<file path="config.mk">
export PLATFORM = asap7
export DESIGN_NAME = irq_pend_ctrl
export DESIGN_NICKNAME = d
export VERILOG_FILES = /design/src/rtl/irq_pend_ctrl_pkg.sv /design/src/rtl/irq_prio_enc.sv /design/src/rtl/irq_pend_ctrl.sv
export SDC_FILE = /design/constraint.sdc
export NUM_CORES = 1
export LEC_CHECK = 0
export BUFFER_PORTS_ARGS = -buffer_cell BUFx4_ASAP7_75t_R
export CAP_MARGIN = 20
export CORE_MARGIN = 0.5
export CORE_UTILIZATION = 41
export CORNER = TC
export CTS_CLUSTER_DIAMETER = 10
export DETAILED_ROUTE_END_ITERATION = 6
export SYNTH_ARGS = -nofsm -noshare
export SYNTH_HDL_FRONTEND = slang
export SYNTH_SLANG_ARGS = --single-unit
</file>
<file path="constraint.sdc">
# times in ps, capacitances in fF
create_clock -name clk_i -period 780 [get_ports clk_i]
set_input_delay 78 -clock clk_i [delete_from_list [all_inputs] [get_ports clk_i]]
set_output_delay 78 -clock clk_i [all_outputs]
set_load 5 [all_outputs]
</file>
<file path="src/rtl/irq_pend_ctrl_pkg.sv">
// rtl/irq_pend_ctrl_pkg.sv - shared types and defaults for the interrupt pending/arbitration stage
package irq_pend_ctrl_pkg;

  localparam int IRQ_NUM_POW_DEF = 4;

  typedef enum logic [1:0] {
    IDLE = 2'd0,
    REQ  = 2'd1,
    GAP  = 2'd2
  } irq_state_t;

endpackage

</file>
<file path="src/rtl/irq_prio_enc.sv">
// rtl/irq_prio_enc.sv - combinational lowest-index-wins priority encoder
module irq_prio_enc
  import irq_pend_ctrl_pkg::*;
#(
  parameter int IRQ_NUM_POW = IRQ_NUM_POW_DEF
) (
  input  logic [(2**IRQ_NUM_POW)-1:0] req_vec,
  output logic [IRQ_NUM_POW-1:0]      idx,
  output logic                        valid
);

  localparam int N = 2**IRQ_NUM_POW;

  // Scan high to low so the last hit, the lowest set index, is what remains.
  always_comb begin
    idx   = '0;
    valid = 1'b0;
    for (int i = N - 1; i >= 0; i--) begin
      if (req_vec[i]) begin
        idx   = IRQ_NUM_POW'(i);
        valid = 1'b1;
      end
    end
  end

endmodule

</file>
<file path="src/rtl/irq_pend_ctrl.sv">
// rtl/irq_pend_ctrl.sv - interrupt pending register and request/ack arbiter toward the core
// IRQ_PEND_CTRL_EDGE_DETECT_EN selects rising-edge external events; otherwise lines are level-sensitive.
module irq_pend_ctrl
  import irq_pend_ctrl_pkg::*;
#(
  parameter int IRQ_NUM_POW = IRQ_NUM_POW_DEF,
  parameter int TIMER_LINE  = 0
) (
  input  logic                          clk_i,
  input  logic                          rst_i,
  input  logic [(2**IRQ_NUM_POW)-1:0]   irq_en_bi,
  input  logic                          irq_timer_i,
  input  logic                          sgi_req_i,
  input  logic [IRQ_NUM_POW-1:0]        sgi_code_bi,
  input  logic [(2**IRQ_NUM_POW)-1:0]   irq_bi,
  output logic                          irq_req_o,
  output logic [IRQ_NUM_POW-1:0]        irq_code_bo,
  input  logic                          irq_ack_i,
  output logic [(2**IRQ_NUM_POW)-1:0]   irq_pend_bo
);

  localparam int N = 2**IRQ_NUM_POW;

  logic [N-1:0]           s1, s2;
  logic [N-1:0]           ext_set;
  logic [N-1:0]           set_vec;
  logic [N-1:0]           clr_vec;
  logic [N-1:0]           pend;
  logic [N-1:0]           cand;
  logic [IRQ_NUM_POW-1:0] win_idx;
  logic                   win_valid;
  irq_state_t             state;

  always_ff @(posedge clk_i or negedge rst_i) begin
    if (!rst_i) begin
      s1 <= '0;
      s2 <= '0;
    end else begin
      s1 <= irq_bi;
      s2 <= s1;
    end
  end

`ifdef IRQ_PEND_CTRL_EDGE_DETECT_EN
  logic [N-1:0] s3;

  always_ff @(posedge clk_i or negedge rst_i) begin
    if (!rst_i) begin
      s3 <= '0;
    end else begin
      s3 <= s2;
    end
  end

  assign ext_set = s2 & ~s3;
`else
  assign ext_set = s2;
`endif

  always_comb begin
    set_vec = ext_set;
    if (irq_timer_i) begin
      set_vec[TIMER_LINE] = 1'b1;
    end
    if (sgi_req_i) begin
      set_vec[sgi_code_bi] = 1'b1;
    end
  end

  always_comb begin
    clr_vec = '0;
    if (state == REQ && irq_ack_i) begin
      clr_vec[irq_code_bo] = 1'b1;
    end
  end

  // Sets are OR-ed in after the clear so a coincident event keeps the bit pending.
  always_ff @(posedge clk_i or negedge rst_i) begin
    if (!rst_i) begin
      pend <= '0;
    end else begin
      pend <= (pend & ~clr_vec) | set_vec;
    end
  end

  assign cand = pend & irq_en_bi;

  irq_prio_enc #(
    .IRQ_NUM_POW (IRQ_NUM_POW)
  ) u_prio_enc (
    .req_vec (cand),
    .idx     (win_idx),
    .valid   (win_valid)
  );

  always_ff @(posedge clk_i or negedge rst_i) begin
    if (!rst_i) begin
      state       <= IDLE;
      irq_req_o   <= 1'b0;
      irq_code_bo <= '0;
    end else begin
      case (state)
        IDLE: begin
          if (win_valid) begin
            irq_code_bo <= win_idx;
            irq_req_o   <= 1'b1;
            state       <= REQ;
          end
        end
        REQ: begin
          if (irq_ack_i) begin
            irq_req_o <= 1'b0;
            state     <= GAP;
          end
        end
        GAP: begin
          state <= IDLE;
        end
        default: begin
          irq_req_o <= 1'b0;
          state     <= IDLE;
        end
      endcase
    end
  end

  assign irq_pend_bo = pend;

endmodule

</file>
<file path="asap7_excerpts/config.mk">
# Some lines of asap7/config.mk
# A value set with ?= is a default, which the design's own settings replace.
export DONT_USE_CELLS          = *x1p*_ASAP7* *xp*_ASAP7*
export DONT_USE_CELLS          += SDF* ICG*
export MIN_ROUTING_LAYER       ?= M2
export MIN_CLK_ROUTING_LAYER   ?= M4
export MAX_ROUTING_LAYER       ?= M7
</file>
<file path="asap7_excerpts/tech.lef">
# Some lines of asap7/lef/asap7_tech_1x_201209.lef
LAYER M1
  TYPE ROUTING ;
  DIRECTION VERTICAL ;
  PITCH 0.036 ;
  WIDTH 0.018 ;
END M1
LAYER M2
  TYPE ROUTING ;
  DIRECTION HORIZONTAL ;
  WIDTH 0.018 ;
  PITCH 0.045 0.036 ;
END M2
LAYER M3
  TYPE ROUTING ;
  DIRECTION VERTICAL ;
  PITCH 0.036 ;
  WIDTH 0.018 ;
END M3
LAYER M4
  TYPE ROUTING ;
  DIRECTION HORIZONTAL ;
  PITCH 0.048 ;
  WIDTH 0.024 ;
END M4
LAYER M5
  TYPE ROUTING ;
  DIRECTION VERTICAL ;
  PITCH 0.048 ;
  WIDTH 0.024 ;
END M5
LAYER M6
  TYPE ROUTING ;
  DIRECTION HORIZONTAL ;
  PITCH 0.064 ;
  WIDTH 0.032 ;
END M6
LAYER M7
  TYPE ROUTING ;
  DIRECTION VERTICAL ;
  PITCH 0.064 ;
  WIDTH 0.032 ;
  TYPE ROUTING ;
  DIRECTION VERTICAL ;
END M7
# Some lines of asap7/lef/asap7sc7p5t_28_R_1x_220121a.lef
SITE asap7sc7p5t
  CLASS CORE ;
  SIZE 0.054 BY 0.270 ;
END asap7sc7p5t
</file>
<file path="asap7_excerpts/setRC.tcl">
# Some lines of asap7/setRC.tcl
# Resistance in kohm and capacitance in fF, per um of wire. Final timing uses extracted values instead.
set_layer_rc -layer M2 -resistance 4.62311E-02 -capacitance 1.84542E-01
set_layer_rc -layer M3 -resistance 3.63251E-02 -capacitance 1.53955E-01
set_layer_rc -layer M4 -resistance 2.03083E-02 -capacitance 1.89434E-01
set_layer_rc -layer M5 -resistance 1.93005E-02 -capacitance 1.71593E-01
set_layer_rc -layer M6 -resistance 1.18619E-02 -capacitance 1.76146E-01
set_layer_rc -layer M7 -resistance 1.25311E-02 -capacitance 1.47030E-01
set_wire_rc -signal -resistance 3.23151E-02 -capacitance 1.73323E-01
set_wire_rc -clock -resistance 5.13971E-02 -capacitance 1.44549E-01
</file>
<file path="asap7_excerpts/cells.lib">
/* Parts of the Liberty data used for synthesis and timing (excerpt, values as in the source).
   Cells: for some kinds of gate, the type with the most instances after synthesis of the first run.
   Some cells of the worst setup path after layout of the first run are included. Delay tables are
   given for some arcs of that path. All files have the units and conditions of the first.
   Everything else is left out. */
/* asap7/lib/NLDM/asap7sc7p5t_AO_RVT_TT_nldm_211120.lib.gz */
library (asap7sc7p5t_AO_RVT_TT_nldm_211120) {
  delay_model : table_lookup;
  capacitive_load_unit (1,ff);
  leakage_power_unit : "1pW";
  time_unit : "1ps";
  voltage_unit : "1V";
  input_threshold_pct_fall : 50;
  input_threshold_pct_rise : 50;
  nom_temperature : 25;
  nom_voltage : 0.7;
  output_threshold_pct_fall : 50;
  output_threshold_pct_rise : 50;
  slew_lower_threshold_pct_fall : 10;
  slew_lower_threshold_pct_rise : 10;
  slew_upper_threshold_pct_fall : 90;
  slew_upper_threshold_pct_rise : 90;
  operating_conditions (PVT_0P7V_25C) {
    process : 1;
    temperature : 25;
    voltage : 0.7;
  }
  cell (AO21x1_ASAP7_75t_R) {
    area : 0.08748;
    leakage_power () {
      value : 121.333;
    }
    pin (Y) {
      direction : output;
      function : "(A1 * A2) + (B)";
    }
    pin (A1) {
      direction : input;
      capacitance : 0.556025;
    }
    pin (A2) {
      direction : input;
      capacitance : 0.57002;
    }
    pin (B) {
      direction : input;
      capacitance : 0.570737;
    }
  }
}
/* asap7/lib/NLDM/asap7sc7p5t_INVBUF_RVT_TT_nldm_220122.lib.gz */
library (asap7sc7p5t_INVBUF_RVT_TT_nldm_211120) {
  lu_table_template (delay_template_7x7_x1) {
    variable_1 : input_net_transition;
    variable_2 : total_output_net_capacitance;
  }
  cell (INVx1_ASAP7_75t_R) {
    area : 0.04374;
    leakage_power () {
      value : 51.1588;
    }
    pin (Y) {
      direction : output;
      function : "!A";
      timing () {
        related_pin : "A";
        timing_sense : negative_unate;
        timing_type : combinational;
        cell_rise (delay_template_7x7_x1) {
          index_1 ("5, 10, 20, 40, 80, 160, 320");
          index_2 ("0.72, 1.44, 2.88, 5.76, 11.52, 23.04, 46.08");
          values ( \
            "6.90715, 9.84125, 15.5755, 26.9756, 49.6911, 95.0852, 185.841", \
            "8.69936, 11.6159, 17.3129, 28.738, 51.4415, 96.774, 187.526", \
            "11.5932, 15.2686, 21.1646, 32.4575, 55.0418, 100.506, 191.151", \
            "15.6899, 20.6986, 28.2361, 39.9619, 62.513, 107.798, 198.791", \
            "21.0838, 28.1233, 38.7407, 54.3196, 77.9532, 123.03, 213.516", \
            "28.5652, 38.3047, 53.061, 74.7708, 106.1, 154.007, 243.749", \
            "38.8422, 52.0426, 72.259, 102.852, 146.785, 210.057, 305.864" \
          );
        }
      }
    }
    pin (A) {
      direction : input;
      capacitance : 0.619928;
    }
  }
}
/* asap7/lib/NLDM/asap7sc7p5t_OA_RVT_TT_nldm_211120.lib.gz */
library (asap7sc7p5t_OA_RVT_TT_nldm_211120) {
  cell (OA211x2_ASAP7_75t_R) {
    area : 0.11664;
    leakage_power () {
      value : 158.446;
    }
    pin (Y) {
      direction : output;
      function : "(A1 * B * C) + (A2 * B * C)";
    }
    pin (A1) {
      direction : input;
      capacitance : 0.488092;
    }
    pin (A2) {
      direction : input;
      capacitance : 0.516908;
    }
    pin (B) {
      direction : input;
      capacitance : 0.393812;
    }
    pin (C) {
      direction : input;
      capacitance : 0.404454;
    }
  }
}
/* asap7/lib/NLDM/asap7sc7p5t_SEQ_RVT_TT_nldm_220123.lib */
library (asap7sc7p5t_SEQ_RVT_TT_nldm_220123) {
  lu_table_template (delay_template_7x7) {
    variable_1 : input_net_transition;
    variable_2 : total_output_net_capacitance;
  }
  cell (DFFASRHQNx1_ASAP7_75t_R) {
    area : 0.37908;
    leakage_power () {
      value : 288.555;
    }
    pin (QN) {
      direction : output;
      function : "IQN";
      timing () {
        related_pin : "CLK";
        timing_sense : non_unate;
        timing_type : rising_edge;
        cell_fall (delay_template_7x7) {
          index_1 ("5, 10, 20, 40, 80, 160, 320");
          index_2 ("0.72, 1.44, 2.88, 5.76, 11.52, 23.04, 46.08");
          values ( \
            "52.3163, 58.133, 67.2161, 80.6453, 102.26, 141.037, 216.121", \
            "54.0278, 59.8579, 68.9454, 82.3745, 103.994, 142.767, 217.848", \
            "57.3852, 63.2169, 72.3062, 85.7377, 107.359, 146.133, 221.215", \
            "63.0432, 68.8819, 77.9739, 91.4094, 113.046, 151.79, 226.828", \
            "71.2421, 77.1001, 86.1947, 99.6339, 121.274, 160.028, 235.072", \
            "82.509, 88.3227, 97.4044, 110.844, 132.466, 171.227, 246.26", \
            "97.6352, 103.419, 112.47, 125.896, 147.549, 186.348, 261.403" \
          );
        }
      }
    }
    pin (CLK) {
      direction : input;
      capacitance : 0.462899;
    }
    pin (D) {
      direction : input;
      capacitance : 0.561679;
    }
    pin (RESETN) {
      direction : input;
      capacitance : 0.73979;
    }
    pin (SETN) {
      direction : input;
      capacitance : 1.07945;
    }
    ff (IQN,IQNN) {
      clear : "!SETN";
      clocked_on : "CLK";
      next_state : "!D";
      preset : "!RESETN";
    }
  }
}
/* asap7/lib/NLDM/asap7sc7p5t_SIMPLE_RVT_TT_nldm_211120.lib.gz */
library (asap7sc7p5t_SIMPLE_RVT_TT_nldm_211120) {
  cell (AND2x2_ASAP7_75t_R) {
    area : 0.08748;
    leakage_power () {
      value : 149.786;
    }
    pin (Y) {
      direction : output;
      function : "(A * B)";
    }
    pin (A) {
      direction : input;
      capacitance : 0.483326;
    }
    pin (B) {
      direction : input;
      capacitance : 0.526322;
    }
  }
}
</file>
Cells and area after synthesis of the first run, for the excerpt's cell types
- instances and area (cell type ; count ; total area (sq um)):
    DFFASRHQNx1 ; 55 ; 20.849
    INVx1 ; 52 ; 2.274
    AO21x1 ; 19 ; 1.662
    OA211x2 ; 18 ; 2.100
    AND2x2 ; 8 ; 0.700
    other types (25) ; 75 ; 7.407
    total ; 227 ; 34.992

Cell delays on the worst setup path of the routed design of the first run
Loads are pin plus wire capacitance. Wire resistance can move a delay away from a plain table lookup.
- path type: flip-flop to output port
- launch clock arrival: 55.4 ps
- arcs (cell type ; arc ; transitions ; wire delay to the input (ps) ; input slew (ps) ; fanout ; load capacitance (fF) ; cell delay (ps)):
    DFFASRHQNx1 ; CLK -> QN ; rise -> fall ; 0.0 ; 44.0 ; 5 ; 3.79 ; 82.7
    INVx1 ; A -> Y ; fall -> rise ; 0.4 ; 45.7 ; 3 ; 2.00 ; 24.8
    BUFx4 ; A -> Y ; rise -> rise ; 0.1 ; 29.4 ; 1 ; 5.20 ; 34.9
- arrival time: 199.0 ps
- required time: 702.0 ps
- slack: 503.0 ps

==> results.yml, run 1 <==
final_layout:
  antenna_cells: 0
  syn_to_final_growth_pct: 31.3
  layout_common_cells: "BUFx4 (61), DFFASRHQNx1 (55), TIEHIx1 (55)"
  drive_gt1_share_pct: 36.0
  nets: 389
  final_common_cell: "BUFx4"
  postLayoutCoreUtil_pct: 54.5
  fill_cells: 489
  fin_cells: 415
worst_setup_path:
  r2r_slack_ps: 505
  worst-path-stages: 2
  cp_data_arrival_time_ps: 199
  crit_chain: "INVx1, BUFx4"
  crit_start: "irq_code_bo[0]$_DFFE_PN0P_"
  start_kind: "flip-flop"
  cp-end-kind: "output pin"
  critPathSlowestCell: "DFFASRHQNx1"
  r2r_end: "irq_code_bo[0]$_DFFE_PN0P_"
  worstPathMaxFanout: 5
  path_class: "reg2out"
  regToRegStartpoint: "irq_pend_bo[8]$_DFF_PN0_"
  cpPeakStageDelay_ps: 83
  critPathBufInv: 2
  cp-endpoint: "irq_code_bo[0]"
  critPathRequiredTime_ps: 702
  reg2reg_depth: 6
  path_delay_family: "flip-flops"
placed_design:
  place.port_buffers: 61
  dp_worst_setup_slack_ps: 490
  dp_hpwl_um: 482
  gp_congestion: 0.544
  dp_cells: 409
cts:
  cts_tree: "built"
  post_cts_resized: 0
  numCtsBuffers: 5
  clk_path_buf_depth: 2
  htree_num_levels: 2
  holdBufCountCts: 0
  clk_latency_ps: 56
  cts_setup_buffers: 0
  root_buffer: "BUFx2"
  clkSinkCount: 55
  clk_pin_slew_ps: 44
logic_synthesis:
  synthTopCellsByArea: "DFFASRHQNx1 (60%), INVx1 (6.5%), OA211x2 (6.0%), AO21x1 (4.8%), INVx2 (2.2%)"
  synth_cells: 227
  yosysWarnings: 1
  synth_area_per_cell_sq_um: 0.154
  ys_ff_latch: 55
  yosysTopAreaCell: "DFFASRHQNx1"
  synth_seq_area_share_pct: 59.6
  yosysTopAreaCellShare_pct: 59.6
  synthesis.area_sq_um: 35.0
  ys_types: 30
global_route:
  track_usage_pct: 7.32
  grt_pass1_wl_um: 941
  grt_overflow: 0
  grt_pass1_vias: 2180
  grt_max_degree: 56
sta:
  maxSlewViolCount: 0
  period_needed_ps: 277
  fin_crit_sh_pct: 35.5
  rsz0062_at_grt: "no"
  fmax_mhz: 3610
  finClkSkew_ps: 6.73
  setup_slack_ps: 503
  setup_tns_ps: 0
  setup_violations: 0
  hold_violations: 0
  maxSlewHeadroom_pct: 57.4
  worstMarginPinSlew_ps: 136
floorplanning:
  die_area_sq_um: 105
  die_x_um: 10.2
  ioPinCount: 62
  die-height_um: 10.2
  core-area_sq_um: 84.3
  initial_core_util_pct: 41.5
  placementRows: 34
detailed_routing:
  routed_via_density: 5.62
  drtAntennaViolNets: 0
  drcViolationCount: 0
  drt_iter0_drc: 24
  wl_per_cell_um: 1.40
  m2_length_um: 211
  drt-total-wl_um: 583
  wl_m3_um: 307
  firstDrtPassIters: 4
  vias: 2332
  routed-wl-m4_um: 49
power_and_ir_drop:
  ir_worst_vdd_v: 0.000936
  power_uw: 179
  leakage_nw: 33.8
  powerDensity_nw_per_um2: 3910
hold_path:
  hp-class: "in2reg"
job:
  cap_violations: 0
run_status:
  outcome: "completed"
[cells by family after synthesis]
| family | synth area share [%] |
|---|---|
| buffers and inverters | 9.75 |
| AND/OR/NAND/NOR | 10.6 |
| other | 0.125 |
| flip-flops | 59.6 |
| AO/OA/AOI/OAI | 19.9 |
[per-layer routing]
layer | up-vias | track usage (%) | part of all wire, %
M7 | - | 0 | 0
M6 | 0 | 0 | 0
M5 | 0 | 1.75 | 2.4
M4 | 28 | 2.13 | 8.4
M3 | 121 | 16.1 | 53
M2 | 1262 | 15.6 | 36
M1 | 921 | - | -
[stage by stage]
stage / cell area (sq um) / hold WS [ps]
2_1_floorplan: 37.4 / 46.6
3_3_place_gp: 45.5 / 46.7
3_5_place_dp: 45.5 / 47.0
4_1_cts: 45.9 / 20.3
5_1_grt: 45.9 / 16.9
6_report: 45.9 / 22.8
[worst min-delay path by stage]
stage / start / end / slack [ps] / cells after the start
detailed placement: s1[9]$_DFF_PN0_ / ext_set[9]$_DFF_PN0_ / 47 / 1
floorplan: s1[0]$_DFF_PN0_ / ext_set[0]$_DFF_PN0_ / 47 / 1
CTS: irq_bi[13] / s1[13]$_DFF_PN0_ / 20 / 1
global placement: s1[15]$_DFF_PN0_ / ext_set[15]$_DFF_PN0_ / 47 / 1
global route: irq_bi[15] / s1[15]$_DFF_PN0_ / 17 / 1
finish: irq_bi[15] / s1[15]$_DFF_PN0_ / 23 / 1
[cell type report]
class,instances,area [sq um],area share (%)
flip-flops and latches,55,20.8,45.4
multi-input cells,101,10.7,23.3
inverters,69,3.34,7.27
well taps,68,1.98,4.32
clock buffers,6,0.437,0.952
tie cells,55,2.41,5.24
repair buffers,61,6.23,13.6
[Yosys cell counts, drive strengths merged]
cell	n
AOI211	2
OR3	6
AO222	1
AO221	2
AND3	4
AOI21	2
AO22	8
NAND2	8
AOI22	1
AO21	19
INV	69
OA21	3
NOR3	1
AND4	2
AND2	8
OR4	2
OAI21	2
NOR2	2
DFFASRHQN	55
OA22	1
OR5	2
OA211	18
OR2	5
BUF	1
AO32	2
TIEHI	1
[flip-flops by register name (all words and copies together), names as in the netlist]
register	cells
ext_set	16
irq_code_bo	4
irq_pend_bo	16
irq_req_o	1
s1	16
state	2
[where the power goes]
| part | total (mW) | internal (mW) | switching, mW |
|---|---|---|---|
| sequential | 0.0872 | 0.0797 | 0.00749 |
| clock | 0.0299 | 0.00790 | 0.0220 |
| combinational | 0.0623 | 0.0281 | 0.0342 |
| total | 0.179 | 0.116 | 0.0636 |
Power figures use the tool's default switching activity.
==> inputs of run 2 (changes only) <==
--- a/config.mk
+++ b/config.mk
@@ -5,6 +5,7 @@
 export SDC_FILE = /design/constraint.sdc
 export NUM_CORES = 1
 export LEC_CHECK = 0
+export ABC_AREA = 1
 export BUFFER_PORTS_ARGS = -buffer_cell BUFx4_ASAP7_75t_R
 export CAP_MARGIN = 20
 export CORE_MARGIN = 0.5
==> constraint.sdc (replaced) <==
# times in ps, capacitances in fF
create_clock -name clk_i -period 290 [get_ports clk_i]
set_input_delay 29 -clock clk_i [delete_from_list [all_inputs] [get_ports clk_i]]
set_output_delay 29 -clock clk_i [all_outputs]
set_load 5 [all_outputs]
==> results.yml, run 2 <==
power_and_ir_drop:
  ir_worst_vdd_v: 0.00292
  leakage_nw: 38.9
  powerDensity_nw_per_um2: 10200
final_layout:
  syn_to_final_growth_pct: 42.8
  layout_common_cells: "BUFx2 (61), BUFx4 (61), DFFASRHQNx1 (55), TIEHIx1 (55), INVx1 (50)"
  postLayoutCoreUtil_pct: 60.0
  antenna_cells: 0
  fill_cells: 498
  nets: 456
  fin_cells: 484
  drive_gt1_share_pct: 41.8
placed_design:
  dp_hpwl_um: 485
  place.port_buffers: 61
  dp_worst_setup_slack_ps: 36.9
  dp_cells: 420
  gp_congestion: 0.550
hold_path:
  worstHoldStart: "irq_ack_i"
  hp-class: "in2reg"
  min_delay_path_depth: 4
  holdPathEnd: "state[0]$_DFFE_PN0P_"
global_route:
  grt_max_degree: 56
  grt_overflow: 0
  grt_pass1_wl_um: 1110
  grt_pass1_vias: 2602
  track_usage_pct: 8.16
floorplanning:
  placementRows: 34
  core-area_sq_um: 85.3
  die-height_um: 10.3
  ioPinCount: 62
  die_x_um: 10.3
  initial_core_util_pct: 42.0
  die_area_sq_um: 107
sta:
  hold_violations: 0
  setup_violations: 0
  fin_crit_sh_pct: 95.7
  rsz0062_at_grt: "no"
  setup_slack_ps: 12.6
  hold_ws_ps: 5.28
  period_needed_ps: 277
  fmax_mhz: 3600
  maxSlewViolCount: 0
  worstMarginPinSlew_ps: 126
  setup_tns_ps: 0
  maxSlewHeadroom_pct: 60.7
  finClkSkew_ps: 7.25
cts:
  clkSinkCount: 55
  clk_path_buf_depth: 2
  post_cts_resized: 0
  cts_setup_buffers: 0
  holdBufCountCts: 55
  numCtsBuffers: 5
  cts_tree: "built"
  clk_pin_slew_ps: 53
  htree_num_levels: 2
  clk_latency_ps: 61
  root_buffer: "BUFx2"
worst_setup_path:
  critPathRequiredTime_ps: 336
  r2r_end: "irq_code_bo[0]$_DFFE_PN0P_"
  start_kind: "flip-flop"
  cp_data_arrival_time_ps: 324
  reg2reg_depth: 10
  regToRegStartpoint: "irq_pend_bo[11]$_DFF_PN0_"
  path_class: "reg2reg"
  worstPathMaxFanout: 7
  cp-end-kind: "flip-flop"
  r2r_slack_ps: 13
detailed_routing:
  drt-total-wl_um: 679
  routed_via_density: 5.39
  wl_per_cell_um: 1.40
  drcViolationCount: 0
  wl_m3_um: 363
  routed-wl-m4_um: 46
  m2_length_um: 239
  firstDrtPassIters: 2
  vias: 2609
  drtAntennaViolNets: 0
  drt_iter0_drc: 45
logic_synthesis:
  synth_area_per_cell_sq_um: 0.150
  yosysMostFrequentCell: "DFFASRHQNx1"
  synthesis.area_sq_um: 35.8
  synth_cells: 239
  yosys-top-cells-count: "DFFASRHQNx1 (55), INVx1 (50), AND3x1 (20)"
  yosysWarnings: 1
  yosysTopAreaCell: "DFFASRHQNx1"
  synthFlopType: "DFFASRHQNx1"
  yosysTopAreaCellShare_pct: 58.2
  synthTopCellsByArea: "DFFASRHQNx1 (58%), INVx1 (6.1%), AND3x1 (4.9%), OA21x2 (4.8%), OR3x1 (4.6%)"
  synth_seq_area_share_pct: 58.2
  ys_async_sr_fraction_pct: 100
  ys_ff_latch: 55
  ys_types: 24
run_status:
  outcome: "completed"
job:
  cap_violations: 0
[run 2: cell count changes after synthesis, sizes merged, moves of 4 or more]
cell   delta
OA211    -18
AND3     +16
OA21     +14
OR3      +13
AO21     -10
NAND2    +10
AO22      -7
NOR2      +6
OR2       -5
INV       -4
OAI21     +4
[run 2: layer usage]
metal	part of all wire [%]	track usage [%]
M2	35	16.4
M3	53	18.0
M4	6.8	2.57
M5	4.4	2.71
M6	0	0
M7	0	0
[run 2: where the power goes]
group / switching [mW] / internal, mW / leakage (nW)
logic: 0.101 / 0.0798 / 27.7
clock network: 0.0769 / 0.0375 / 0.955
registers: 0.0149 / 0.211 / 10.3
[run 2: how the worst max path moves through the flow]
stage / slack (ps) / startpoint / to
4_1_cts: 14 / irq_pend_bo[11]$_DFF_PN0_ / irq_code_bo[0]$_DFFE_PN0P_
3_5_place_dp: 37 / irq_pend_bo[3]$_DFF_PN0_ / irq_code_bo[0]$_DFFE_PN0P_
6_report: 13 / irq_pend_bo[11]$_DFF_PN0_ / irq_code_bo[0]$_DFFE_PN0P_
5_1_grt: 1 / irq_pend_bo[11]$_DFF_PN0_ / irq_code_bo[0]$_DFFE_PN0P_
3_3_place_gp: 40 / irq_pend_bo[3]$_DFF_PN0_ / irq_code_bo[0]$_DFFE_PN0P_
2_1_floorplan: 36 / irq_pend_bo[1]$_DFF_PN0_ / irq_code_bo[0]$_DFFE_PN0P_
[run 2: layout make-up]
type                    instances  area, sq um  area share (%)
flip-flops and latches         55         20.8            40.8
well taps                      68         1.98            3.88
clock buffers                   6        0.569            1.11
repair buffers                117         10.3            20.2
clock inverters                 2        0.233           0.456
inverters                      65         3.25            6.36
tie cells                      55         2.41            4.71
multi-input cells             116         11.5            22.5
[run 2: logic make-up (layout without fill, tap and decap cells)]
logic type             after synthesis  in the layout  synth area share, %
AOI/OAI and AO/OA                   39             39                 11.5
buffers and inverters               67            190                 9.49
DFF                                 55             55                 58.2
other                                1             55                0.122
and+or+nand+nor                     77             77                 20.6
[run 2: critical path, cell delays in order (launching register included)]
cell         delay (ps)
DFFASRHQNx1          75
INVx3                14
NAND2x1              15
NAND2x1              24
NOR2x1               18
NAND2x1              14
OA21x2               30
INVx4                14
AO21x1               26
OAI21x1              13
BUFx2                19
[run 2: per-stage QoR]
step           total power, mW  cell area [sq um]
2_1_floorplan            0.347               38.2
3_3_place_gp             0.399               46.2
3_5_place_dp             0.399               46.2
4_1_cts                  0.523               51.0
5_1_grt                  0.540               51.1
6_report                 0.521               51.1
